## config.mk

```make
export PLATFORM = ihp-sg13g2
export DESIGN_NAME = jalapeno_sequencer_flat
export DESIGN_NICKNAME = d
export VERILOG_FILES = /design/src/rtl/jalapeno_sequencer_if.sv /design/src/rtl/jalapeno_sequencer.sv /design/src/flat_wrapper.sv
export SDC_FILE = /design/constraint.sdc
export NUM_CORES = 1
export LEC_CHECK = 0
export ABC_AREA = 1
export BUFFER_PORTS_ARGS = -buffer_cell sg13g2_buf_2
export CAP_MARGIN = 20
export CORE_MARGIN = 30
export CORE_UTILIZATION = 48
export CTS_CLUSTER_SIZE = 5
export DETAILED_ROUTE_END_ITERATION = 10
export HOLD_SLACK_MARGIN = 0.1
export PLACE_DENSITY = 0.86
export SLEW_MARGIN = 10
export SYNTH_ARGS = -nofsm -noshare
export SYNTH_HDL_FRONTEND = slang
export SYNTH_SLANG_ARGS = --single-unit
```

## constraint.sdc

```tcl
create_clock -name clk -period 1.28 [get_ports clk]
set_input_delay 0.256 -clock clk [delete_from_list [all_inputs] [get_ports clk]]
set_output_delay 0.256 -clock clk [all_outputs]
set_load 0.05 [all_outputs]
```

## src/rtl/jalapeno_sequencer_if.sv

```systemverilog
// Bus between the Jalapeno sequencer and its surroundings: program memory,
// microcode ROM, ALU flag results and the single-step enable.
interface jalapeno_sequencer_if #(
  parameter int PC_W = 12
);
  logic            enable;
  logic [7:0]      prog_byte;
  logic [12:0]     ctrl;
  logic            alu_c;
  logic            alu_z;
  logic [PC_W-1:0] pc;
  logic [6:0]      rom_addr;
  logic [3:0]      instr;
  logic [3:0]      oprnd;
  logic            phase;
  logic            flag_c;
  logic            flag_z;

  modport master (
    output enable, prog_byte, ctrl, alu_c, alu_z,
    input  pc, rom_addr, instr, oprnd, phase, flag_c, flag_z
  );

  modport slave (
    input  enable, prog_byte, ctrl, alu_c, alu_z,
    output pc, rom_addr, instr, oprnd, phase, flag_c, flag_z
  );
endinterface

```

## src/rtl/jalapeno_sequencer.sv

```systemverilog
// Fetch/sequencing front end of the 4-bit Jalapeno processor: PC, fetch
// register, fetch/execute phase and C/Z flags, driven by the microcode word.
module jalapeno_sequencer #(
  parameter int              PC_W   = 12,
  parameter logic [PC_W-1:0] RST_PC = '0
) (
  input  logic                 clk,
  input  logic                 reset_n,
  jalapeno_sequencer_if.slave  bus
);

  typedef enum logic {
    PH_FETCH = 1'b0,
    PH_EXEC  = 1'b1
  } phase_t;

  phase_t          phase_reg, phase_next;
  logic [PC_W-1:0] pc_reg, pc_next;
  logic [3:0]      instr_reg, instr_next;
  logic [3:0]      oprnd_reg, oprnd_next;
  logic            flag_c_reg, flag_c_next;
  logic            flag_z_reg, flag_z_next;

  logic inc_pc, load_pc, load_flags;
  assign inc_pc     = bus.ctrl[12];
  assign load_pc    = bus.ctrl[11];
  assign load_flags = bus.ctrl[9];

  // The remaining control bits feed the datapath directly.
  logic unused_ctrl;
  assign unused_ctrl = &{1'b0, bus.ctrl[10], bus.ctrl[8:0]};

  always_ff @(posedge clk or negedge reset_n) begin
    if (!reset_n) begin
      phase_reg  <= PH_FETCH;
      pc_reg     <= RST_PC;
      instr_reg  <= 4'h0;
      oprnd_reg  <= 4'h0;
      flag_c_reg <= 1'b0;
      flag_z_reg <= 1'b0;
    end else if (bus.enable) begin
      phase_reg  <= phase_next;
      pc_reg     <= pc_next;
      instr_reg  <= instr_next;
      oprnd_reg  <= oprnd_next;
      flag_c_reg <= flag_c_next;
      flag_z_reg <= flag_z_next;
    end
  end

  always_comb begin
    phase_next  = phase_reg;
    pc_next     = pc_reg;
    instr_next  = instr_reg;
    oprnd_next  = oprnd_reg;
    flag_c_next = flag_c_reg;
    flag_z_next = flag_z_reg;

    unique case (phase_reg)
      PH_FETCH: begin
        phase_next = PH_EXEC;
        instr_next = bus.prog_byte[7:4];
        oprnd_next = bus.prog_byte[3:0];
      end
      PH_EXEC: phase_next = PH_FETCH;
      default: phase_next = PH_FETCH;
    endcase

    // Jump target high nibble is the oprnd held before this edge's fetch.
    if (load_pc) begin
      pc_next = PC_W'({oprnd_reg, bus.prog_byte});
    end else if (inc_pc) begin
      pc_next = pc_reg + PC_W'(1);
    end

    if (load_flags) begin
      flag_c_next = bus.alu_c;
      flag_z_next = bus.alu_z;
    end
  end

  assign bus.pc       = pc_reg;
  assign bus.instr    = instr_reg;
  assign bus.oprnd    = oprnd_reg;
  assign bus.phase    = phase_reg;
  assign bus.flag_c   = flag_c_reg;
  assign bus.flag_z   = flag_z_reg;
  assign bus.rom_addr = {instr_reg, flag_c_reg, flag_z_reg, phase_reg};

endmodule

```

## src/flat_wrapper.sv

```systemverilog
// flat-port wrapper written by rule: the top's interface ports become plain ports
module jalapeno_sequencer_flat 
#(
  parameter int              PC_W   = 12,
  parameter logic [PC_W-1:0] RST_PC = '0
)
  (clk, reset_n, bus_enable, bus_prog_byte, bus_ctrl, bus_alu_c, bus_alu_z, bus_pc, bus_rom_addr, bus_instr, bus_oprnd, bus_phase, bus_flag_c, bus_flag_z);
  jalapeno_sequencer_if #(.PC_W(PC_W)) bus_i ();
  input  logic clk;
  input  logic reset_n;
  input wire logic [$bits(bus_i.enable)-1:0] bus_enable;
  input wire logic [$bits(bus_i.prog_byte)-1:0] bus_prog_byte;
  input wire logic [$bits(bus_i.ctrl)-1:0] bus_ctrl;
  input wire logic [$bits(bus_i.alu_c)-1:0] bus_alu_c;
  input wire logic [$bits(bus_i.alu_z)-1:0] bus_alu_z;
  output wire logic [$bits(bus_i.pc)-1:0] bus_pc;
  output wire logic [$bits(bus_i.rom_addr)-1:0] bus_rom_addr;
  output wire logic [$bits(bus_i.instr)-1:0] bus_instr;
  output wire logic [$bits(bus_i.oprnd)-1:0] bus_oprnd;
  output wire logic [$bits(bus_i.phase)-1:0] bus_phase;
  output wire logic [$bits(bus_i.flag_c)-1:0] bus_flag_c;
  output wire logic [$bits(bus_i.flag_z)-1:0] bus_flag_z;
  assign bus_i.enable = bus_enable;
  assign bus_i.prog_byte = bus_prog_byte;
  assign bus_i.ctrl = bus_ctrl;
  assign bus_i.alu_c = bus_alu_c;
  assign bus_i.alu_z = bus_alu_z;
  assign bus_pc = bus_i.pc;
  assign bus_rom_addr = bus_i.rom_addr;
  assign bus_instr = bus_i.instr;
  assign bus_oprnd = bus_i.oprnd;
  assign bus_phase = bus_i.phase;
  assign bus_flag_c = bus_i.flag_c;
  assign bus_flag_z = bus_i.flag_z;
  jalapeno_sequencer #(.PC_W(PC_W), .RST_PC(RST_PC)) u_core (.clk(clk), .reset_n(reset_n), .bus(bus_i));
endmodule
```

* Yosys cells after proc, flatten, opt, wreduce, memory -nomap -nowiden
Index checks and enable logic that the tools add are counted.
** Storage, ports and cells
- Register bits :: 23
- Input port bits :: 26
- Output and inout port bits :: 30
- Logic and storage cells :: 15
** Cells by class
- Multiplexer cells :: 3
- Bitwise gates (word level) :: 1
- Reduce and logical (&&, ||, !) cells :: 4
- Add/subtract/negate cells :: 1
** Operators with widths (number)
- 12-bit 2-to-1 mux :: 2
- 12-bit by 1-bit adder with 12-bit output (second input constant) :: 1
- 2-bit AND reduction :: 3
- 1-bit one-hot mux with 2 select lines :: 1
- 2-bit nonzero test :: 1
- 1-bit NOT :: 1

* Depth between registers and ports, before layout
Gate-level depths: netlist of run 1.
- Depth after elaboration :: 3
- Mapped depth :: 9
- Depth with buffers taken out :: 9

* Worst setup path after synthesis of run 1
No wires, ideal clock.
- Path kind :: flip-flop to flip-flop
- From :: register u_core.pc_reg[1] (netlist: u_core.bus.pc[1])
- To :: register u_core.pc_reg[10] (netlist: u_core.bus.pc[10])
- Cell stages (with the launch flop) :: 9
- Buffers on the path :: 0
- Library setup time :: 0.122 ns
- Required time :: 1.158 ns
- Setup slack :: -0.007 ns
- Data arrival time :: 1.166 ns
- Period minus slack after synthesis :: 1.287 ns
- Path through :: dfrbpq_1 > nand2_2 > nor3_2 > nand4_1 > nor3_2 > nand2_2 > xnor2_1 > o21ai_1 > nand2_1
** Between the ends
- Longest elaborated chain between the ends :: 3
** Ends and longest elaborated chain
- from (decl) :: line jalapeno_sequencer.sv:18 : logic [PC_W-1:0] pc_reg, pc_next;
- from (signal assigned) :: line jalapeno_sequencer.sv:43 : pc_reg <= pc_next;
- 12-bit by 1-bit adder with 12-bit output :: line jalapeno_sequencer.sv:73 : pc_next = pc_reg + PC_W'(1);
- 12-bit 2-to-1 mux :: line jalapeno_sequencer.sv:72 : end else if (inc_pc) begin
- 12-bit 2-to-1 mux :: line jalapeno_sequencer.sv:70 : if (load_pc) begin
No other way between the ends. The select of a mux whose other input is x is not followed.
A chain may end at the register's enable or synchronous reset.

* Final worst setup path of run 1
- From :: register u_core.pc_reg[0] (netlist: u_core.bus.pc[0])
- To :: register u_core.pc_reg[11] (netlist: u_core.bus.pc[11])
The elaborated chain is that of the path after synthesis.

==> results.sh, run 1 <==
export IMPL_io_buffers=45
export IMPL_stdcell_area_mm2=0.00261
export IMPL_drv_fanout=0
export IMPL_firstDrtPassIters=4
export IMPL_grt_start_max_net_pins=9
export IMPL_num_antenna_cells=0
export IMPL_rsz0062_at_grt="true"
export IMPL_synthCells=131
export IMPL_period_needed_ps=1210
export IMPL_antenna_found_initial=0
export IMPL_worstRegToRegCells=9
export IMPL_cts_hold_buf=0
export IMPL_io_pins=56
export IMPL_critical_path_class="flip-flop to flip-flop"
export IMPL_combPwrFrac_pct=40.2
export IMPL_syn2layout_area_growth_pct=24.5
export IMPL_die_w_um=126
export IMPL_totalPowerFinal_uw=2730
export IMPL_hold_depth=2
export IMPL_yosysSeqAreaShare_pct=53.8
export IMPL_wire_per_inst_um=27.1
export IMPL_place_hpwl_um=4230
export IMPL_drive_above_1_share_pct=30.0
export IMPL_grt_pass1_wl_um=7550
export IMPL_hold_class="input pin to flip-flop"
export IMPL_largest_reg_flops=12
export IMPL_syn_area_mm2=0.00210
export IMPL_globalplace_congestion=0.564
export IMPL_mostFrequentLayoutCell="buf_2"
export IMPL_cp_data_required_time_ps=1370
export IMPL_multi_input_area_um2=778
export IMPL_end_kind="flip-flop"
export IMPL_post_synth_num_cell_types=19
export IMPL_clock_skew_ps=10.7
export IMPL_fillCellCount=230
export IMPL_timing_final_crit_share_pct=94.2
export IMPL_clockRootBuffer="buf_2"
export IMPL_cp_slowest_stage_delay_ps=210
export IMPL_max_freq_mhz=830
export IMPL_clkTransAtPathRegs_ps=70
export IMPL_postRouteWirelength_um=5160
export IMPL_vias_per_cell=5.56
export IMPL_clock_latency_ps=200
export IMPL_start_util_pct=49.6
export IMPL_clkPwrFrac_pct=9.2
export IMPL_synth_seq_cells=23
export IMPL_final_nets=215
export IMPL_cap_violations=0
export IMPL_status="completed"
export IMPL_arrival_ps=1300
export IMPL_worst_path_max_fanout=4
export IMPL_yosysTopAreaCellShare_pct=53.8
export IMPL_whs_ps=225
export IMPL_p_switching_uw=1060
export IMPL_synth_top_area_cell="dfrbpq_1"
export IMPL_vias=1057
export IMPL_route_antenna_remaining_nets=0
export IMPL_start_kind="flip-flop"
export IMPL_syn_area_per_cell_um2=16.0
export IMPL_grt_use_total_pct=4.45
export IMPL_hold_viol_final=0
export IMPL_internal_power_uw=1670
export IMPL_slew_limit_headroom_pct=90.4
export IMPL_ff_latch_area_mm2=0.00113
export IMPL_grt_pass1_vias=1063
export IMPL_worst_pin_slew_ps=240
export IMPL_pwr_share_seq_pct=50.5
export IMPL_mostFrequentLayoutCells="buf_2 (50), dfrbpq_1 (21), buf_1 (19)"
export IMPL_crit_path_top_delay_cell="dfrbpq_2"
export IMPL_syn_nets=157
export IMPL_final_setup_viol_count=0
export IMPL_cts_tree="done"
export IMPL_post_route_drc_count=0
export IMPL_dr_first_iter_drc_count=92
export IMPL_crit_chain="nand2_2 > nor3_2 > nand4_1 > nor3_2 > buf_1 > nand4_1 > nand3_1 > nand2_1 > nand2_1"
export IMPL_max_vdd_ir_drop_mv=6.67
export IMPL_taps=0
export IMPL_num_rows=17
export IMPL_clockBufferDepth=2
export IMPL_yosys_warnings=1
export IMPL_cts_sinks=23
export IMPL_die_area_mm2=0.0159
export IMPL_placed_cell_area_mm2=0.00250
export IMPL_overflow=0
export IMPL_die_height_um=126
export IMPL_report_final_slew_viol_count=0
export IMPL_powerDensity_mw_per_mm2=1050
export IMPL_synth_area_leaders="dfrbpq_1 (54%), a21oi_1 (6.9%), o21ai_1 (6.1%)"
export IMPL_p_sw_share_pct=38.8
export IMPL_cts_htree_levels=2
export IMPL_numCtsBuffers=5
export IMPL_core_mm2=0.00423
export IMPL_power_leakage_uw=0.115
==> per-stage QoR <==
step | setup WS [ps] | instances | setup TNS, ps | util (%)
6_report | 74.7 | 190 | 0 | 61.7
5_1_grt | -26.9 | 190 | -51.2 | 61.7
4_1_cts | 64.1 | 184 | 0 | 60.7
3_5_place_dp | 80.4 | 176 | 0 | 59.1
3_3_place_gp | 161 | 176 | 0 | 59.1
2_1_floorplan | 0.598 | 131 | 0 | -
==> Yosys cell counts <==
| library cell | n |
|---|---|
| dfrbpq_1 | 23 |
| inv_1 | 17 |
| nand2_1 | 17 |
| a21oi_1 | 16 |
| o21ai_1 | 14 |
| buf_1 | 10 |
| nor2_1 | 7 |
| mux2_1 | 6 |
| a22oi_1 | 4 |
| xnor2_1 | 3 |
| nand2_2 | 2 |
| nand2b_1 | 2 |
| nand3_1 | 2 |
| nand4_1 | 2 |
| nor3_2 | 2 |
| buf_4 | 1 |
| inv_4 | 1 |
| nor2b_1 | 1 |
| xor2_1 | 1 |
==> layout make-up <==
cell class              instances  area share, %
flip-flops and latches         23           43.3
repair buffers                 62           20.4
multi-input cells              79           29.8
clock buffers                   7           2.29
inverters                      18           3.96
clock inverters                 1          0.209
==> worst paths after layout <==
check                                  from  slack [ps]                 to
max in group asynchronous           reset_n         720   u_core.bus.pc[9]
min reg2reg                u_core.bus.phase         310   u_core.bus.phase
max                        u_core.bus.pc[0]          70  u_core.bus.pc[11]
min                              bus_enable         230   u_core.bus.phase
max reg2reg                u_core.bus.pc[0]          70  u_core.bus.pc[11]
min in group asynchronous           reset_n         260   u_core.bus.pc[1]
==> power by group through the flow <==
stage                     registers (uW)  logic, uW  clock network, uW
after floorplan                     1750        403                  0
after global placement              1380       1090                  0
after detailed placement            1400       1100                  0
after CTS                           1380       1110                256
after global routing                1400       1170                285
final                               1380       1100                252
==> layer usage <==
layer	track usage [%]	wire length (um)
Metal2	11.6	2860
Metal4	0	137
Metal3	6.71	2160
Metal5	0	0
==> critical path, delay by kind of cell (launching register included) <==
kind	cells	cell delay (ps)
simple gates	8	780
flops	1	210
buf+inv	1	110
==> cell families after synthesis <==
family | synth area share [%]
buffers and inverters | 9.09
multiplexers | 5.20
AND/OR/NAND/NOR | 14.1
XOR/XNOR | 2.77
flip-flops | 53.8
AO/OA/AOI/OAI | 15.1
==> timing repair <==
action,in CTS,in global routing
setup endpoints to repair,0,2
resized for setup,0,1
setup buffers,0,6
Note: power is estimated with default switching activity, not from simulation.
==> run 2: changes to the inputs <==
--- a/config.mk
+++ b/config.mk
@@ -14,6 +14,7 @@
 export DETAILED_ROUTE_END_ITERATION = 10
 export HOLD_SLACK_MARGIN = 0.1
 export PLACE_DENSITY = 0.86
+export REMOVE_ABC_BUFFERS = 1
 export SLEW_MARGIN = 10
 export SYNTH_ARGS = -nofsm -noshare
 export SYNTH_HDL_FRONTEND = slang
==> run 2 against run 1 <==
Clock-buffer cell count decreased by 2. Routed wire length decreased by 2.2%. Die area unchanged. Cell area decreased by 0.28%. Global-route usage decreased by 0.096 points. Clock skew increased by 0.69 ps. First-iteration DRC count unchanged. Core utilization decreased by 0.17 points. Setup slack got worse by 27 ps. Register-to-register slack got worse by 30 ps. Combinational power about the same.
==> results.sh, run 2 (synthesis results as in run 1) <==
export IMPL_core_mm2=0.00423
export IMPL_internal_power_uw=1650
export IMPL_period_needed_ps=1230
export IMPL_io_pins=56
export IMPL_ff_latch_area_mm2=0.00113
export IMPL_cp_data_required_time_ps=1340
export IMPL_power_leakage_uw=0.119
export IMPL_multi_input_area_um2=784
export IMPL_die_height_um=126
export IMPL_grt_use_total_pct=4.36
export IMPL_wire_per_inst_um=26.8
export IMPL_dr_first_iter_drc_count=92
export IMPL_clockBufferDepth=2
export IMPL_hold_viol_final=0
export IMPL_clockRootBuffer="buf_2"
export IMPL_final_setup_viol_count=0
export IMPL_cts_hold_buf=0
export IMPL_clock_latency_ps=190
export IMPL_cts_sinks=23
export IMPL_clkTransAtPathRegs_ps=70
export IMPL_taps=0
export IMPL_vias_per_cell=5.64
export IMPL_max_freq_mhz=812
export IMPL_die_area_mm2=0.0159
export IMPL_cts_htree_levels=2
export IMPL_p_sw_share_pct=38.6
export IMPL_rsz0062_at_grt="true"
export IMPL_hold_class="input pin to flip-flop"
export IMPL_critPathLaunch="u_core.bus.pc[3]"
export IMPL_start_util_pct=49.6
export IMPL_syn2layout_area_growth_pct=24.2
export IMPL_start_kind="flip-flop"
export IMPL_io_buffers=45
export IMPL_antenna_found_initial=0
export IMPL_worst_pin_slew_ps=236
export IMPL_pwr_share_seq_pct=50.9
export IMPL_grt_pass1_wl_um=7340
export IMPL_placedCellCount=176
export IMPL_route_antenna_remaining_nets=0
export IMPL_cts_tree="done"
export IMPL_powerDensity_mw_per_mm2=1040
export IMPL_grt_pass1_vias=1031
export IMPL_firstDrtPassIters=4
export IMPL_timing_final_crit_share_pct=96.2
export IMPL_p_switching_uw=1040
export IMPL_fillCellCount=210
export IMPL_final_nets=215
export IMPL_finalSetupTns_ps=0
export IMPL_num_antenna_cells=0
export IMPL_end_kind="flip-flop"
export IMPL_wl_metal3_um=2210
export IMPL_whs_ps=220
export IMPL_clkPwrFrac_pct=8.5
export IMPL_die_w_um=126
export IMPL_slew_limit_headroom_pct=90.6
export IMPL_worst_path_max_fanout=4
export IMPL_crit_reg2reg_launch="u_core.bus.pc[3]"
export IMPL_r2r_slack_ps=50
export IMPL_combPwrFrac_pct=40.6
export IMPL_worstHoldStart="bus_enable"
export IMPL_hold_depth=2
export IMPL_worstRegToRegCells=8
export IMPL_drive_above_1_share_pct=31.4
export IMPL_cap_violations=0
export IMPL_metal4_length_um=177
export IMPL_overflow=0
export IMPL_postRouteWirelength_um=5050
export IMPL_min_to="u_core.bus.phase"
export IMPL_post_route_drc_count=0
export IMPL_status="completed"
export IMPL_drv_fanout=0
export IMPL_fin_cells=188
export IMPL_numCtsBuffers=5
export IMPL_report_final_slew_viol_count=0
export IMPL_mostFrequentLayoutCell="buf_2"
export IMPL_r2r_end="u_core.bus.pc[9]"
export IMPL_utilization_pct=61.6
export IMPL_grt_start_max_net_pins=9
export IMPL_globalplace_congestion=0.545
export IMPL_place_hpwl_um=4190
export IMPL_vias=1061
export IMPL_mostFrequentLayoutCells="buf_2 (51), dfrbpq_1 (21), inv_1 (18)"
export IMPL_critical_path_class="flip-flop to flip-flop"
export IMPL_max_vdd_ir_drop_mv=5.69
export IMPL_largest_reg_flops=12
export IMPL_arrival_ps=1290
export IMPL_clock_skew_ps=11.4
export IMPL_num_rows=17
export IMPL_drt_metal2_wl_um=2660
-- run 2: cell type report --
| type | count | share of cell area [%] |
|---|---|---|
| Sequential cell | 23 | 43.4 |
| Clock buffer | 5 | 1.74 |
| Timing Repair Buffer | 62 | 20.5 |
| Multi-Input combinational cell | 79 | 30.1 |
| Inverter | 18 | 3.97 |
| Clock inverter | 1 | 0.209 |
-- run 2: critical path, stage by stage (launching register included) --
cell and delay [ps]:
dfrbpq_1 220, inv_1 60, nor3_2 100, nand4_1 190
nor3_2 200, buf_1 120, xnor2_1 90, o21ai_1 70
o21ai_1 50
-- run 2: power groups by stage --
stage	combinational (uW)	sequential, uW	clock [uW]
3_3_place_gp	1090	1370	0
6_report	1090	1370	229
3_5_place_dp	1110	1380	0
4_1_cts	1110	1370	236
2_1_floorplan	216	1890	0
5_1_grt	1170	1390	267
-- run 2: per-stage QoR --
step                setup slack (ps)  total power (uW)  cell area (um^2)
finish                          48.1              2690              2600
global route                   -57.5              2820              2600
CTS                             50.9              2710              2550
detailed placement              72.4              2490              2500
global placement                 107              2460              2500
floorplan                      -7.49              2110              2010
-- run 2: how the worst max path moves through the flow --
stage / endpoint / depth (start not counted)
4_1_cts: u_core.bus.pc[10] / 8
3_5_place_dp: u_core.bus.pc[8] / 8
6_report: u_core.bus.pc[9] / 8
2_1_floorplan: u_core.bus.pc[10] / 8
3_3_place_gp: u_core.bus.pc[10] / 8
5_1_grt: u_core.bus.pc[10] / 8
-- run 2: per-layer routing --
layer,share of wire (%),global-route usage [%],vias up
Metal1,-,-,554
Metal2,53,11.2,473
Metal3,44,6.71,34
Metal4,3.5,0,0
Metal5,0,0,-
-- run 2: timing repair --
action                                  in CTS  in global routing
setup buffers                                0                  6
gates resized for setup                      0                  3
endpoints found under the setup margin       0                  4
==> run 3: changes to the inputs <==
--- a/config.mk
+++ b/config.mk
@@ -14,7 +14,9 @@
 export DETAILED_ROUTE_END_ITERATION = 10
 export HOLD_SLACK_MARGIN = 0.1
 export PLACE_DENSITY = 0.86
+export RECOVER_POWER = 50
 export REMOVE_ABC_BUFFERS = 1
+export SETUP_SLACK_MARGIN = 0.1
 export SLEW_MARGIN = 10
 export SYNTH_ARGS = -nofsm -noshare
 export SYNTH_HDL_FRONTEND = slang
==> run 3 against run 2 <==
Total power grew 1.0%. Largest cell class unchanged. Routed wire length grew 6.3%. Largest power group unchanged. Fmax shrank 3.0%.
==> results.sh, run 3 (synthesis results as in run 1) <==
export IMPL_clock_skew_ps=13.0
export IMPL_firstDrtPassIters=4
export IMPL_end_kind="flip-flop"
export IMPL_final_nets=227
export IMPL_die_area_mm2=0.0159
export IMPL_wl_metal3_um=2270
export IMPL_vias=1167
export IMPL_syn2layout_area_growth_pct=28.9
export IMPL_timing_final_crit_share_pct=99.2
export IMPL_dr_first_iter_drc_count=76
export IMPL_io_pins=56
export IMPL_start_kind="flip-flop"
export IMPL_grt_start_max_net_pins=9
export IMPL_clockRootBuffer="buf_2"
export IMPL_totalPowerFinal_uw=2720
export IMPL_drt_metal2_wl_um=2830
export IMPL_final_setup_viol_count=0
export IMPL_taps=0
export IMPL_cts_sinks=23
export IMPL_crit_family="simple AND/OR/NAND/NOR gates"
export IMPL_crit_chain="nand2_2 > nor3_2 > nand4_1 > nor3_2 > buf_1 > xnor2_1 > o21ai_1 > o21ai_1"
export IMPL_antenna_found_initial=0
export IMPL_num_rows=17
export IMPL_postRouteWirelength_um=5360
export IMPL_clkTransAtPathRegs_ps=70
export IMPL_die_height_um=126
export IMPL_hold_class="input pin to flip-flop"
export IMPL_metal4_length_um=265
export IMPL_vias_per_cell=5.84
export IMPL_power_leakage_uw=0.114
export IMPL_hold_viol_final=0
export IMPL_placedCellCount=176
export IMPL_whs_ps=220
export IMPL_grt_pass1_vias=1085
export IMPL_overflow=0
export IMPL_powerDensity_mw_per_mm2=1010
export IMPL_cap_violations=0
export IMPL_core_mm2=0.00423
export IMPL_fillCellCount=204
export IMPL_cts_tree="done"
export IMPL_route_antenna_remaining_nets=0
export IMPL_clockBufferDepth=2
export IMPL_die_w_um=126
export IMPL_finalSetupTns_ps=0
export IMPL_fin_cells=200
export IMPL_num_antenna_cells=0
export IMPL_start_util_pct=49.6
export IMPL_place_hpwl_um=4190
export IMPL_period_needed_ps=1270
export IMPL_path_buf_inv=1
export IMPL_slew_limit_headroom_pct=90.3
export IMPL_status="completed"
export IMPL_clock_latency_ps=200
export IMPL_crit_path_top_delay_cell="nand4_1"
export IMPL_wire_per_inst_um=26.8
export IMPL_post_route_drc_count=0
export IMPL_critical_path_class="flip-flop to flip-flop"
export IMPL_worst_path_max_fanout=4
export IMPL_arrival_ps=1340
export IMPL_multi_input_area_um2=800
export IMPL_numCtsBuffers=5
export IMPL_mostFrequentLayoutCells="buf_2 (47), buf_1 (32), dfrbpq_1 (21)"
export IMPL_drv_fanout=0
export IMPL_max_freq_mhz=787
export IMPL_cts_htree_levels=2
export IMPL_report_final_slew_viol_count=0
export IMPL_io_buffers=45
export IMPL_ff_latch_area_mm2=0.00113
export IMPL_cp_slowest_stage_delay_ps=220
export IMPL_largest_reg_flops=12
export IMPL_globalplace_congestion=0.545
export IMPL_mostFrequentLayoutCell="buf_2"
export IMPL_max_vdd_ir_drop_mv=7.17
export IMPL_grt_pass1_wl_um=7770
export IMPL_drive_above_1_share_pct=30.5
export IMPL_grt_use_total_pct=4.58
export IMPL_rsz0062_at_grt="true"
export IMPL_worst_pin_slew_ps=244
export IMPL_cp_data_required_time_ps=1350
-- run 3: cell count changes in the layout (fill, tap and decap cells not counted), sizes merged --
| cell | previous run | this run |
|---|---|---|
| buf | 67 | 79 |
-- run 3: what timing repair did --
action,in CTS,in global routing
resized for setup,3,8
setup buffers,14,4
hold endpoints to repair,0,0
hold buffers,0,0
pin swaps,3,7
setup endpoints to repair,3,8
-- run 3: worst reg2reg max path, stage by stage, from the launching register on --
cell and delay (ps):
dfrbpq_2 200, nand2_2 60, nor3_2 130, nand4_1 220, nor3_2 190, buf_1 120
xnor2_1 90, o21ai_1 70, o21ai_1 50
-- run 3: layout make-up --
| class | count | share of cell area [%] |
|---|---|---|
| clock inverter | 1 | 0.201 |
| multi-input combinational | 79 | 29.6 |
| timing repair buffer | 74 | 22.7 |
| inverter | 18 | 3.96 |
| clock buffer | 5 | 1.68 |
| sequential | 23 | 41.8 |
-- run 3: power breakdown --
part | internal, uW | switching (uW) | total (uW)
clock network | 80.8 | 152 | 233
registers | 1260 | 111 | 1370
logic | 316 | 800 | 1120
-- run 3: per-layer routing --
layer	track usage [%]	part of all wire, %
Metal5	0	0
Metal4	0	4.9
Metal3	6.78	42
Metal2	12.1	53
-- run 3: final timing paths --
| check | from | to | slack, ps | cells past startpoint |
|---|---|---|---|---|
| min reg2reg | u_core.bus.phase | u_core.bus.phase | 300 | 1 |
| max reg2reg | u_core.bus.pc[0] | u_core.bus.pc[9] | 10 | 8 |
| min in group asynchronous | reset_n | u_core.bus.pc[4] | 260 | 1 |
| max | u_core.bus.pc[0] | u_core.bus.pc[9] | 10 | 8 |
| max in group asynchronous | reset_n | u_core.bus.oprnd[0] | 710 | 2 |
| min | bus_enable | u_core.bus.phase | 220 | 2 |
-- run 3: metrics by stage --
stage	setup WS [ps]	util (%)	instance area (um^2)
finish	10.1	63.9	2700
global route	-84.9	63.9	2700
CTS	90.7	62.9	2660
detailed placement	72.4	59.1	2500
global placement	107	59.1	2500
floorplan	-7.49	-	2010
